### config.mk
export PLATFORM = asap7
export DESIGN_NAME = uart_tx_fifo_serializer
export DESIGN_NICKNAME = d
export VERILOG_FILES = /design/src/rtl/uart_tx_fifo_serializer_pkg.sv /design/src/rtl/uart_sync_fifo.sv /design/src/rtl/uart_tx_fifo_serializer.sv
export SDC_FILE = /design/constraint.sdc
export NUM_CORES = 1
export LEC_CHECK = 0
export BUFFER_PORTS_ARGS = -buffer_cell BUFx2_ASAP7_75t_R
export CELL_PAD_IN_SITES_DETAIL_PLACEMENT = 0
export CELL_PAD_IN_SITES_GLOBAL_PLACEMENT = 2
export CORE_MARGIN = 0.75
export CORE_UTILIZATION = 44
export CORNER = TC
export DETAILED_ROUTE_END_ITERATION = 8
export GPL_ROUTABILITY_DRIVEN = 0
export PLACE_DENSITY = 0.93
export SLEW_MARGIN = 30
export SYNTH_ARGS = -nofsm -noshare
export SYNTH_HDL_FRONTEND = slang
export SYNTH_SLANG_ARGS = --single-unit
### constraint.sdc
# times in ps, capacitances in fF
create_clock -name CLK -period 950 [get_ports CLK]
set_input_delay 190 -clock CLK [delete_from_list [all_inputs] [get_ports CLK]]
set_output_delay 190 -clock CLK [all_outputs]
set_load 1 [all_outputs]
### src/rtl/uart_tx_fifo_serializer_pkg.sv
// Shared UART TX definitions: FSM state encoding, parity-type
// constants and the parity helper used when a word is popped.
package uart_tx_fifo_serializer_pkg;

  typedef enum logic [2:0] {
    UART_IDLE,
    UART_START,
    UART_DATA,
    UART_PARITY,
    UART_STOP
  } uart_state_t;

  localparam logic PAR_EVEN = 1'b0;
  localparam logic PAR_ODD  = 1'b1;

  // Wide enough to index up to 9 payload bits.
  localparam int IDX_W = 4;

  // Payload is zero-padded to 9 bits; padding does not alter the xor.
  function automatic logic parity_of(
    input logic [8:0] d,
    input logic       typ
  );
    return (typ == PAR_ODD) ? ~^d : ^d;
  endfunction

endpackage

### src/rtl/uart_sync_fifo.sv
// Synchronous FIFO, single clock, sync active-high reset.
// Ports: CLK, RST, push/wdata, pop/rdata (show-ahead), count, full, empty.
module uart_sync_fifo #(
  parameter int WIDTH = 11,
  parameter int DEPTH = 4
) (
  input  logic                     CLK,
  input  logic                     RST,
  input  logic                     push,
  input  logic [WIDTH-1:0]         wdata,
  input  logic                     pop,
  output logic [WIDTH-1:0]         rdata,
  output logic [$clog2(DEPTH):0]   count,
  output logic                     full,
  output logic                     empty
);

  localparam int AW = $clog2(DEPTH);
  localparam int CW = AW + 1;

  logic [WIDTH-1:0] mem [DEPTH];
  logic [AW-1:0]    wr_ptr;
  logic [AW-1:0]    rd_ptr;
  logic             push_ok;
  logic             pop_ok;

  assign full    = (count == CW'(DEPTH));
  assign empty   = (count == '0);
  assign push_ok = push & ~full;
  assign pop_ok  = pop & ~empty;
  assign rdata   = mem[rd_ptr];

  always_ff @(posedge CLK) begin
    if (push_ok) mem[wr_ptr] <= wdata;
  end

  always_ff @(posedge CLK) begin
    if (RST) begin
      wr_ptr <= '0;
      rd_ptr <= '0;
      count  <= '0;
    end else begin
      if (push_ok) wr_ptr <= wr_ptr + 1'b1;
      if (pop_ok)  rd_ptr <= rd_ptr + 1'b1;
      count <= count + CW'(push_ok) - CW'(pop_ok);
    end
  end

endmodule

### src/rtl/uart_tx_fifo_serializer.sv
// UART transmitter with input FIFO, runtime prescale, parity, 1/2 stops.
// Ports: CLK, RST, P_DATA/Data_valid/ready, PAR_EN, PAR_TYP, STOP2,
//        PRESCALE, TX_OUT (idle high), busy, fifo_count.
module uart_tx_fifo_serializer
  import uart_tx_fifo_serializer_pkg::*;
#(
  parameter int DATA_WIDTH = 8,
  parameter int PRESCALE_W = 8,
  parameter int FIFO_DEPTH = 4
) (
  input  logic                          CLK,
  input  logic                          RST,
  input  logic [DATA_WIDTH-1:0]         P_DATA,
  input  logic                          Data_valid,
  output logic                          ready,
  input  logic                          PAR_EN,
  input  logic                          PAR_TYP,
  input  logic                          STOP2,
  input  logic [PRESCALE_W-1:0]         PRESCALE,
  output logic                          TX_OUT,
  output logic                          busy,
  output logic [$clog2(FIFO_DEPTH):0]   fifo_count
);

  localparam int EW = DATA_WIDTH + 3;

  logic [EW-1:0] wdata;
  logic [EW-1:0] rdata;
  logic          push;
  logic          pop;
  logic          full;
  logic          empty;

  assign wdata = {STOP2, PAR_TYP, PAR_EN, P_DATA};
  assign ready = ~full;
  assign push  = Data_valid & ready;

  uart_sync_fifo #(
    .WIDTH (EW),
    .DEPTH (FIFO_DEPTH)
  ) u_fifo (
    .CLK   (CLK),
    .RST   (RST),
    .push  (push),
    .wdata (wdata),
    .pop   (pop),
    .rdata (rdata),
    .count (fifo_count),
    .full  (full),
    .empty (empty)
  );

  uart_state_t             state, state_n;
  logic                    tx, tx_n;
  logic                    bsy, bsy_n;
  logic [PRESCALE_W-1:0]   cnt, cnt_n;
  logic [PRESCALE_W-1:0]   pre, pre_n;
  logic [DATA_WIDTH-1:0]   shreg, shreg_n;
  logic [IDX_W-1:0]        idx, idx_n;
  logic                    pen, pen_n;
  logic                    pbit, pbit_n;
  logic                    s2, s2_n;
  logic                    sidx, sidx_n;

  logic                    start_frame;
  logic                    bit_end;
  logic [PRESCALE_W-1:0]   pre_eff;
  logic [8:0]              pad;

  assign TX_OUT = tx;
  assign busy   = bsy;

  always_ff @(posedge CLK) begin
    if (RST) begin
      state <= UART_IDLE;
      tx    <= 1'b1;
      bsy   <= 1'b0;
      cnt   <= '0;
      pre   <= PRESCALE_W'(1);
      shreg <= '0;
      idx   <= '0;
      pen   <= 1'b0;
      pbit  <= 1'b0;
      s2    <= 1'b0;
      sidx  <= 1'b0;
    end else begin
      state <= state_n;
      tx    <= tx_n;
      bsy   <= bsy_n;
      cnt   <= cnt_n;
      pre   <= pre_n;
      shreg <= shreg_n;
      idx   <= idx_n;
      pen   <= pen_n;
      pbit  <= pbit_n;
      s2    <= s2_n;
      sidx  <= sidx_n;
    end
  end

  always_comb begin
    state_n     = state;
    tx_n        = tx;
    bsy_n       = bsy;
    cnt_n       = cnt;
    pre_n       = pre;
    shreg_n     = shreg;
    idx_n       = idx;
    pen_n       = pen;
    pbit_n      = pbit;
    s2_n        = s2;
    sidx_n      = sidx;
    pop         = 1'b0;
    start_frame = 1'b0;
    bit_end     = (cnt == '0);
    pre_eff     = (PRESCALE == '0) ? PRESCALE_W'(1) : PRESCALE;
    pad         = '0;
    pad[DATA_WIDTH-1:0] = rdata[DATA_WIDTH-1:0];

    // Bit-time counter reloads at every bit boundary.
    if (state != UART_IDLE)
      cnt_n = bit_end ? pre - 1'b1 : cnt - 1'b1;

    case (state)
      UART_IDLE: begin
        tx_n  = 1'b1;
        bsy_n = 1'b0;
        if (!empty) start_frame = 1'b1;
      end
      UART_START: begin
        if (bit_end) begin
          state_n = UART_DATA;
          tx_n    = shreg[0];
          idx_n   = '0;
        end
      end
      UART_DATA: begin
        if (bit_end) begin
          if (idx == IDX_W'(DATA_WIDTH - 1)) begin
            if (pen) begin
              state_n = UART_PARITY;
              tx_n    = pbit;
            end else begin
              state_n = UART_STOP;
              tx_n    = 1'b1;
              sidx_n  = 1'b0;
            end
          end else begin
            idx_n   = idx + 1'b1;
            shreg_n = shreg >> 1;
            tx_n    = shreg[1];
          end
        end
      end
      UART_PARITY: begin
        if (bit_end) begin
          state_n = UART_STOP;
          tx_n    = 1'b1;
          sidx_n  = 1'b0;
        end
      end
      UART_STOP: begin
        if (bit_end) begin
          if (s2 && !sidx) begin
            sidx_n = 1'b1;
          end else if (!empty) begin
            start_frame = 1'b1;
          end else begin
            state_n = UART_IDLE;
            tx_n    = 1'b1;
            bsy_n   = 1'b0;
          end
        end
      end
      default: begin
        state_n = UART_IDLE;
        tx_n    = 1'b1;
        bsy_n   = 1'b0;
      end
    endcase

    // Pop and latch the whole frame config so later input changes
    // cannot disturb the frame in flight.
    if (start_frame) begin
      pop     = 1'b1;
      state_n = UART_START;
      tx_n    = 1'b0;
      bsy_n   = 1'b1;
      pre_n   = pre_eff;
      cnt_n   = pre_eff - 1'b1;
      shreg_n = rdata[DATA_WIDTH-1:0];
      pen_n   = rdata[DATA_WIDTH];
      pbit_n  = parity_of(pad, rdata[DATA_WIDTH+1]);
      s2_n    = rdata[DATA_WIDTH+2];
      idx_n   = '0;
      sidx_n  = 1'b0;
    end
  end

endmodule
# Word level (Yosys, flattened, before mapping)
# Memories as Yosys holds them, arrays and structs flattened. A register that Yosys moved wholly into a read port is not among the register bits.
# Index checks and enable logic that the tools add are counted.
# W data, S select, Z words.
dict set report classes {
  n_addsub 8
  mux 54
  n_eq_ne 26
  bitwise_logic 6
  n_reduce_logical 23
}
# cell count
set op_table {}
lappend op_table {{$mux W8} 8}
lappend op_table {{$mux W1} 27}
lappend op_table {{$mux W3} 8}
lappend op_table {{$ne A2 B2 Y1 const B} 12}
lappend op_table {{$sub A8 B1 Y8 const B} 3}
lappend op_table {{$ne A3 B3 Y1 const B} 7}
lappend op_table {{$logic_not A8 Y1} 2}
lappend op_table {{$reduce_and A8 Y1} 2}
lappend op_table {{$pmux W3 S5} 1}
lappend op_table {{$mux W4} 3}
lappend op_table {{$reduce_xnor A9 Y1} 1}
lappend op_table {{$reduce_xor A9 Y1} 1}
lappend op_table {{$pmux W4 S2} 1}
lappend op_table {{$reduce_and A4 Y1} 2}
lappend op_table {{$reduce_bool A2 Y1} 4}
lappend op_table {{$reduce_and A7 Y1} 1}
lappend op_table {{$eq A3 B2 Y1 const B} 2}
lappend op_table {{$eq A3 B3 Y1 const B} 2}
lappend op_table {{$logic_not A3 Y1} 2}
lappend op_table {{$reduce_and A6 Y1} 1}
lappend op_table {{$reduce_bool A3 Y1} 2}
lappend op_table {{$add A2 B1 Y2 const B} 2}
lappend op_table {{$add A4 B1 Y4 const B} 1}
lappend op_table {{$eq A4 B3 Y1 const B} 1}
lappend op_table {{15 further kinds} 21}
dict set report totals {
  word_cells 133
  ramBits 44
  regBits 44
  input_bits 22
  mem_count 1
}
# memory depth width read_ports rd_clocked_by_memory_dff write_ports line
set memory_table {}
lappend memory_table {u_fifo.mem 4 11 1 1 1 uart_sync_fifo.sv:21} ;# logic [WIDTH-1:0] mem [DEPTH];

# Depth between registers and ports, before layout
# Gate-level depths: netlist of the first run.
dict set report depth {
  depth_word 9
  ltp_mapped 13
  mapped_depth_nobuf 10
}

# By module
# Synthesis of the first run repeated with hierarchy kept, for this count alone.
dict set report unflattened {
  hier_cells 573
  hier_area_um2 71.180
}
# mod seq_area_each_um2 area_each_um2 cells_each instances
set by_module_without_submodules {}
lappend by_module_without_submodules {uart_sync_fifo 15.455 36.873 296 1}
lappend by_module_without_submodules {uart_tx_fifo_serializer 10.789 34.307 277 1}

# Worst setup path after synthesis of the first run
# OpenSTA, ideal clock, no wires.
dict set report synth_path {
  path_type {flip-flop to flip-flop}
  from {register state[1]}
  to {register u_fifo.count[2]}
  setup_time_ps 17.1
  synth_period_minus_slack_ps 399.6
  t_arrival_ps 382.5
  stages_incl_launch_ff 13
  path_slack_ps 550.4
  required_ps 932.9
  path_cell_list {DFFHQNx1 > AND2x4 > OA211x2 > BUFx6f > AO21x2 > BUFx6f > NAND2x2 > OAI21x1 > AND2x2 > FAx1 > XNOR2x2 > XNOR2x2 > AND2x2}
}
dict set report synth_via {
  elab_chain_len 5
}
# item line
set synth_rtl {}
lappend synth_rtl {{from (decl)} uart_tx_fifo_serializer.sv:53} ;# uart_state_t state, state_n;
lappend synth_rtl {{from (signal assigned)} uart_tx_fifo_serializer.sv:87} ;# state <= state_n;
lappend synth_rtl {{$eq A3 B3 Y1 or $logic_not A3 Y1 (tied branches)} uart_tx_fifo_serializer.sv:124} ;# case (state)
lappend synth_rtl {{$pmux W1 S2 *} uart_tx_fifo_serializer.sv:124}
lappend synth_rtl {{$mux W1 *} uart_tx_fifo_serializer.sv:184} ;# if (start_frame) begin
lappend synth_rtl {{$and A1 B1 Y1 *} uart_sync_fifo.sv:30} ;# assign pop_ok = pop & ~empty;
lappend synth_rtl {{$sub A3 B1 Y3 *} uart_sync_fifo.sv:45} ;# count <= count + CW'(push_ok) - CW'(pop_ok);
lappend synth_rtl {{to (signal assigned)} uart_sync_fifo.sv:45}
lappend synth_rtl {{to (decl)} uart_sync_fifo.sv:13} ;# output logic [$clog2(DEPTH):0] count,
# Mark *: on every way between the ends. The rest lies on a longest branch, timed or not.
# A chain may end at the register's enable or synchronous reset.

# Worst setup path in the final report of the first run
dict set report layout_path {
  from {register state[0]}
  to {register u_fifo.count[2]}
}
# The elaborated chain is that of the path after synthesis.

==> results of run 1 <==
-- area by class of cell --
| type | count | area share, % |
|---|---|---|
| Multi-Input combinational cell | 364 | 51.8 |
| Sequential cell | 90 | 34.7 |
| Tap cell | 92 | 3.55 |
| Inverter | 54 | 3.14 |
| Timing Repair Buffer | 30 | 3.10 |
| Clock buffer | 11 | 2.37 |
| Clock inverter | 5 | 1.33 |
-- placed cells by master (no fill, tap or decap), drive strengths merged --
cell type and count:
OR2 9, DFFHQN 90, AO31 5, OAI22 2
BUF 41, AO21 66, INV 57, XOR2 5
NAND3 1, AND2 24, NOR2 59, AOI221 1
OA31 1, OA22 2, FA 1, OA21 33
AO32 2, OAI21 8, AO221 2, AND5 2
AOI21 10, OA211 32, AO211 7, AND3 14
XNOR2 6, CKINVDC 2, OR4 4, NAND2 31
AOI211 15, AND4 5, OR3 17
-- metal layers --
layer / track usage (%) / wire [um] / vias up
M3: 15.1 / 568 / 160
M4: 1.86 / 71 / 26
M1: - / - / 1867
M2: 17.8 / 509 / 2416
M5: 2.33 / 26 / 0
M7: 0 / 0 / -
M6: 0 / 0 / 0
-- synth_stat cells (all sizes together) --
master   n  area, sq um
AND2    24         2.22
OA211   32         3.73
AO31     5         1.17
AO32     2        0.233
AO211    7         1.63
AOI211  15         2.62
BUF     32         2.81
OR3     17         1.49
AND3    14         1.24
AOI21   10         1.17
OA31     1        0.219
AOI221   1        0.204
AND4     5        0.539
NOR2    59         5.16
OR4      4        0.408
NAND2   31         2.77
OA21    33         3.37
AO21    66         5.83
NAND3    1        0.160
INV     54         2.38
XOR2     5        0.802
OA22     2        0.292
AND5     2        0.408
OR2      9        0.846
OAI22    2        0.292
XNOR2    6        0.977
FA       1        0.204
DFFHQN  90         26.2
OAI21    8        0.933
AO221    2        0.292
-- power by group --
group          switching, uW  internal [uW]  leakage (uW)  total, uW
logic                    179            191        0.0353        370
registers               42.6            204        0.0204        246
clock network           44.4           41.9       0.00324       86.4
-- metrics by stage --
step / area (sq um) / power (uW)
floorplan: 70.6 / 603
global placement: 72.6 / 618
detailed placement: 72.6 / 622
CTS: 75.4 / 706
global route: 75.7 / 732
finish: 75.7 / 703
-- flip-flops by register name, indices dropped and copies added, names as in the netlist, 2 cells and up, named ones only --
name / cells
cnt: 8
u_fifo.wr_ptr: 2
pre: 8
u_fifo.count: 3
idx: 4
u_fifo.rd_ptr: 2
shreg: 8
u_fifo.mem: 44
state: 3
-- critical path, cell delays in order (launching register included) --
cell,delay (ps)
DFFHQNx1_ASAP7_75t_R,85
AND2x4_ASAP7_75t_R,38
OA211x2_ASAP7_75t_R,50
AO21x2_ASAP7_75t_R,66
NAND2x2_ASAP7_75t_R,33
OAI21x1_ASAP7_75t_R,19
AND2x2_ASAP7_75t_R,26
FAx1_ASAP7_75t_R,23
XNOR2x2_ASAP7_75t_R,43
XNOR2x2_ASAP7_75t_R,28
AND2x2_ASAP7_75t_R,19
-- logic make-up after synthesis --
family | share of synthesized area, %
buffers and inverters | 7.35
DFF | 37.2
adders and majority gates | 0.289
xor gates and xnor gates | 2.52
and+or+nand+nor | 21.6
AOI/OAI and AO/OA | 31.1
-- worst max-delay path by stage --
| stage | end | slack (ps) | start |
|---|---|---|---|
| CTS | u_fifo.count[2]$_SDFF_PP0_ | 504 | state[0]$_SDFFE_PP0P_ |
| finish | u_fifo.count[2]$_SDFF_PP0_ | 504 | state[0]$_SDFFE_PP0P_ |
| global placement | pbit$_SDFFE_PP0P_ | 491 | RST |
| detailed placement | pbit$_SDFFE_PP0P_ | 491 | RST |
| global route | u_fifo.count[2]$_SDFF_PP0_ | 488 | state[0]$_SDFFE_PP0P_ |
| floorplan | u_fifo.count[2]$_SDFF_PP0_ | 550 | state[1]$_SDFFE_PP0P_ |
==> run summary, run 1 <==
The longest clock path from root to sink contains 2 buffers. At the placement stage, the worst setup path has a slack of 491 ps. The synthesis warning total is 1, and the storage element area is 26.2 sq um. The first detailed-routing pass took 4 iterations. The worst setup path is launched from a flop. For this configuration, the core starts out at a cell density of 45.0%.

The flow ran to the end, and the final reports show no timing, DRC or antenna violations. Dividing total power by cell area gives a power density of 9300 mW/mm^2. In this run, CTS created clock tree buffers numbering 9. Wires add up to 1180 um. The multi-input gate area in the final layout was 39.2 sq um; the number of buffers added on ports was 27.

In this run, placement finished with an instance count of 628. STA puts the critical path data arrival time at 501 ps. The core region area came out at 157 sq um.

The worst hold path begins at idx[3]$_SDFFE_PP0P_. The synthesized area divided by synthesized cell count is 0.131 sq um, and the first-pass GRT wire length is 1940 um. For this run, the share of the core covered by cells in the final layout is 48.2%. The run gives 28 as the count of pins on the block boundary. Detail-routed via count per cell: 6.92. On the final layout, the worst hold slack is 58.5 ps. The path with the worst hold slack has its endpoint at idx[3]$_SDFFE_PP0P_. VDD sags by at most 0.00228 V. The antenna cell count was 0. The final critical-path share of the clock period came out at 47.0%. Adding up every negative setup slack in the final design gives 0 ps. In the final design database the tool counted 572 nets. The logs give 4469 for the total number of vias and 0 for the number of max-slew violations in the final report.

After filler insertion, the fill cell instance count of the layout stands at 794. In the post-route analysis, the smallest setup slack over all paths is 504 ps. The worst setup path is of the reg2reg kind. The post-route minimum period is 446 ps, and the clock transition at the registers of the reported paths is 31 ps. The number of gates resized after CTS was 0. The floorplan has 46 rows. The number of distinct library cells after synthesis came out at 43.

The area growth from synthesis to layout was 7.10%. In the final layout, the share of cells above drive strength 1 is 32.3%. The leakage dissipation was 0.0589 uW. The register bit total from synthesis was 90; the final hold violation count was 0.

Timing would allow up to 2240 MHz. The die span in x was 14.2 um; the number of cells traversed by the worst register-to-register path was 10. For the number of global-route vias before repair, the log shows 4148. Endpoint of the worst-slack reg-to-reg timing path: u_fifo.count[2]$_SDFF_PP0_. Data on the critical path is required at its endpoint by 1004 ps. The height of the die was 14.2 um; the worst-case headroom to the max-slew limit was 36.3%. Of the synthesized area, sequential elements account for 37.2%. The number of stages on the worst hold path is 2, and the detailed-route wire length per cell is 1.82 um. For flop-to-flop paths, the worst setup slack is 504 ps. TritonCTS built the clock tree. Setup repair after global routing left no endpoint under its margin.

For the pin with the worst max-slew slack, the measured transition is 204 ps. Synthesis produced a netlist whose cell count is 540. The worst hold-check path type is reg2reg. The cell area after technology mapping was 70.6 sq um. For the detailed router's first-iteration violation count, the log shows 60. Counting every sink on the clock net gives 90. For this run, the total global-route usage over all layers was measured as 7.62%. The CTS H-tree depth is 3, and the pin count of the biggest net entering global routing is 36. The die footprint was 201 sq um. The HPWL after detailed placement is 839 um. After the flow finishes, the layout carries non-filler instances totaling 646. The number of setup buffers added after CTS is 0. In this run the critical register-to-register path is launched from state[0]$_SDFFE_PP0P_.

The tools report the kind of end point of the critical path as a flop. Once detail routing completed, the nets flagged for antenna violations numbered 0. Largest fanout of any net on the critical path: 26. Clock tree synthesis selected as its root buffer the cell BUFx4_ASAP7_75t_R. Setup violations remaining at the end of the flow were counted as 0. The max-capacitance violation count is 0, and the final routed DRC violation total is 0. The net count after synthesis is 563, and the clock latency on the worst-skew pair is 67 ps. Global routing finished with a remaining overflow of 0. Clock skew on the completed layout was measured at 5.66 ps.

In this run, post-CTS hold repair placed 0 buffers.
(Power assumes the default switching activity.)
==> run 2: changes to the inputs <==
--- a/config.mk
+++ b/config.mk
@@ -9,11 +9,11 @@
 export CELL_PAD_IN_SITES_DETAIL_PLACEMENT = 0
 export CELL_PAD_IN_SITES_GLOBAL_PLACEMENT = 2
 export CORE_MARGIN = 0.75
-export CORE_UTILIZATION = 44
+export CORE_UTILIZATION = 37
 export CORNER = TC
 export DETAILED_ROUTE_END_ITERATION = 8
 export GPL_ROUTABILITY_DRIVEN = 0
-export PLACE_DENSITY = 0.93
+export PLACE_DENSITY = 0.85
 export SLEW_MARGIN = 30
 export SYNTH_ARGS = -nofsm -noshare
 export SYNTH_HDL_FRONTEND = slang
==> constraint.sdc (replaced) <==
# times in ps, capacitances in fF
create_clock -name CLK -period 360 [get_ports CLK]
set_input_delay 72 -clock CLK [delete_from_list [all_inputs] [get_ports CLK]]
set_output_delay 72 -clock CLK [all_outputs]
set_load 1 [all_outputs]
==> run summary, run 2 (same netlist as run 1, synthesis figures left out) <==
The worst-case headroom to the max-slew limit came out at 68.4% (+32 points). The share of total power consumed by net switching works out to 38.7% (+0.83 points). The tools report the core region area as 186 sq um (+18%).

The tools report the logic gate share of total power as 56.6% (+3.9 points). The post-route minimum period is 351 ps (-95.5 ps), and the achievable frequency is 2850 MHz (+27%). The tools report the worst clock skew as 6.02 ps (+0.359 ps). The first-pass GRT wire length is 2070 um (+6.5%), and the flip-flop count of the largest register, all copies and words added is 44 (unchanged). For the power after layout, the log shows 1870 uW (+170%). Worst hold-check path type: in2reg. The measured slew at the worst slew-check pin works out to 101 ps (-103 ps). Number of detailed-routing iterations run before antenna repair: 3 (-1). The count of instances resized after the clock tree is built came out at 0 (unchanged). Kind of end point of the critical path: a flop. The leakage dissipation was 0.0613 uW (+4.1%); the number of max-slew violations in the final report was 0 (unchanged). The total routed wirelength is 1280 um (+8.8%). The logs give 34.0% (-1.0 points) for the sequential fraction of design power and 0.00506 V (+120%) for the worst vdd rail ir drop. The initial core utilization was 38.0% (-7.0 points); the pin count of the biggest net entering global routing was 26 (-28%).

The top cell types in the final layout, fill and taps aside, are DFFHQNx1_ASAP7_75t_R, AO21x1_ASAP7_75t_R, NOR2x1_ASAP7_75t_R. For the combined global-route utilization of all metal layers, the log shows 7.01% (-0.61 points). The detailed-route wire length per cell was 1.88 um (+3.2%). The die span in x works out to 15.3 um (+8.1%). Number of routed nets with antenna violations: 0 (unchanged). The final critical-path share of the clock period was 97.5% (+50 points); the total number of vias was 4694 (+5.0%).

The tree is rooted in a BUFx4_ASAP7_75t_R. The critical path launch point type was a flop. The most frequent standard cell in the layout excluding fill and tap cells was DFFHQNx1_ASAP7_75t_R. The max-capacitance violation count is 0 (unchanged), and the arrival time at the worst endpoint is 410 ps (-91 ps). The detailed router's first-iteration violation count is 88 (+47%). The number of buffers added on ports is 27 (unchanged), and the number of cells traversed by the worst register-to-register path is 8 (-2). The largest buffer count on any clock path is 2 (unchanged), and the height of the die is 15.3 um (+8.1%). From synthesis to final layout, the design area changed by 9.82%. The total power divided by cell area was 24100 mW/mm^2 (+160%); the CTS H-tree depth was 3 (unchanged). Data required time of the critical path: 419 ps (-585 ps). The tools report the HPWL after detailed placement as 920 um (+9.7%). The final hold violation count came out at 0 (unchanged).

The buffers inserted during post-CTS setup optimization was 0 (unchanged). The quantity of hold-fixing buffers added after cts was 0 (unchanged); the number of global-route vias before repair was 4337 (+4.6%). The final routed DRC violation total came out at 0 (unchanged).

Setup repair after global routing left no endpoint under its margin. The tools report the antenna cell count as 0 (unchanged). The tools report the die footprint as 235 sq um (+17%). The post-layout net count is 599 (+4.7%), and the number of stages on the worst hold path is 2 (unchanged). The count of pins on the block boundary came out at 28 (unchanged).

The run gives 0 (unchanged) as the final count of negative-setup-slack endpoints. Internal power: 1150 uW (+160%). The final cell utilization of the core came out at 41.7% (-6.5 points). The register ranked first by flip-flop count was u_fifo.mem. The total CTS buffers is 9 (unchanged).

The detail-routed via count per cell came out at 6.89 (-0.36%). Critical path class: reg2reg. The share of total power in the clock network was 9.4% (-2.9 points); the switching power was 724 uW (+170%). The run finished with clean final reports.

The share of final-layout standard cells stronger than drive strength 1 is 35.5% (+3.1 points). The total negative slack came out at 0 ps (unchanged). The tools report the clock latency on the worst-skew pair as 69 ps (about the same).

The minimum hold slack was 22.9 ps (-35.6 ps); the clock transition at the registers of the reported paths was 33 ps (+3 ps). Area of placed instances: 75.5 sq um (+4.1%). The run gives 50 (+8.7%) as the row count. The tools report the final standard cell area without fillers as 77.6 sq um (+2.5%). The largest fanout of any net on the critical path is 25 (-3.8%). TritonCTS built the clock tree.

The global-route congestion overflow total was 0 (unchanged); the clock net sink count was 90 (unchanged).
## run 2: area by class of cell
class	instances	area, sq um
well taps	100	2.92
clock buffers	9	0.919
inverters	54	2.38
repair buffers	57	4.77
flip-flops and latches	90	26.2
clock inverters	7	1.15
fillers	945	108
multi-input cells	364	39.2
## run 2: through the flow
stage | setup WS, ps | instances
5_1_grt | 0.689 | 681
2_1_floorplan | -39.6 | 540
3_5_place_dp | 8.51 | 665
3_3_place_gp | 11.7 | 665
6_report | 9.13 | 681
4_1_cts | 10.6 | 681
## run 2: per-layer routing
| layer | track usage [%] | part of all wire, % | wire length (um) | up-vias |
|---|---|---|---|---|
| M6 | 0 | 0 | 0 | 0 |
| M4 | 1.91 | 5.2 | 66 | 31 |
| M3 | 14.0 | 48 | 609 | 164 |
| M2 | 16.4 | 45 | 576 | 2577 |
| M5 | 1.79 | 2.0 | 26 | 0 |
| M1 | - | - | - | 1922 |
| M7 | 0 | 0 | 0 | - |
## run 2: critical path: stages (launching register included)
cell	delay, ps
DFFHQNx1_ASAP7_75t_R	70
AND4x1_ASAP7_75t_R	43
AND2x4_ASAP7_75t_R	28
AO21x2_ASAP7_75t_R	28
BUFx6f_ASAP7_75t_R	31
AO21x2_ASAP7_75t_R	37
AND5x2_ASAP7_75t_R	47
AND3x1_ASAP7_75t_R	28
OA31x2_ASAP7_75t_R	27
## run 2: path summary, 6_finish.rpt
| path | startpoint | endpoint | slack [ps] |
|---|---|---|---|
| setup / recovery | cnt[7]$_SDFFE_PP0P_ | cnt[7]$_SDFFE_PP0P_ | 9 |
| setup reg to reg | cnt[7]$_SDFFE_PP0P_ | cnt[7]$_SDFFE_PP0P_ | 9 |
| hold / removal | P_DATA[7] | u_fifo.mem[2][7]$_DFFE_PP_ | 23 |
| hold reg to reg | idx[3]$_SDFFE_PP0P_ | idx[3]$_SDFFE_PP0P_ | 59 |
## run 2: power groups by stage
stage	sequential (uW)	clock [uW]	combinational (uW)
6_report	636	177	1060
5_1_grt	645	190	1110
4_1_cts	637	180	1060
3_5_place_dp	651	0	1060
3_3_place_gp	650	0	1050
2_1_floorplan	648	0	944
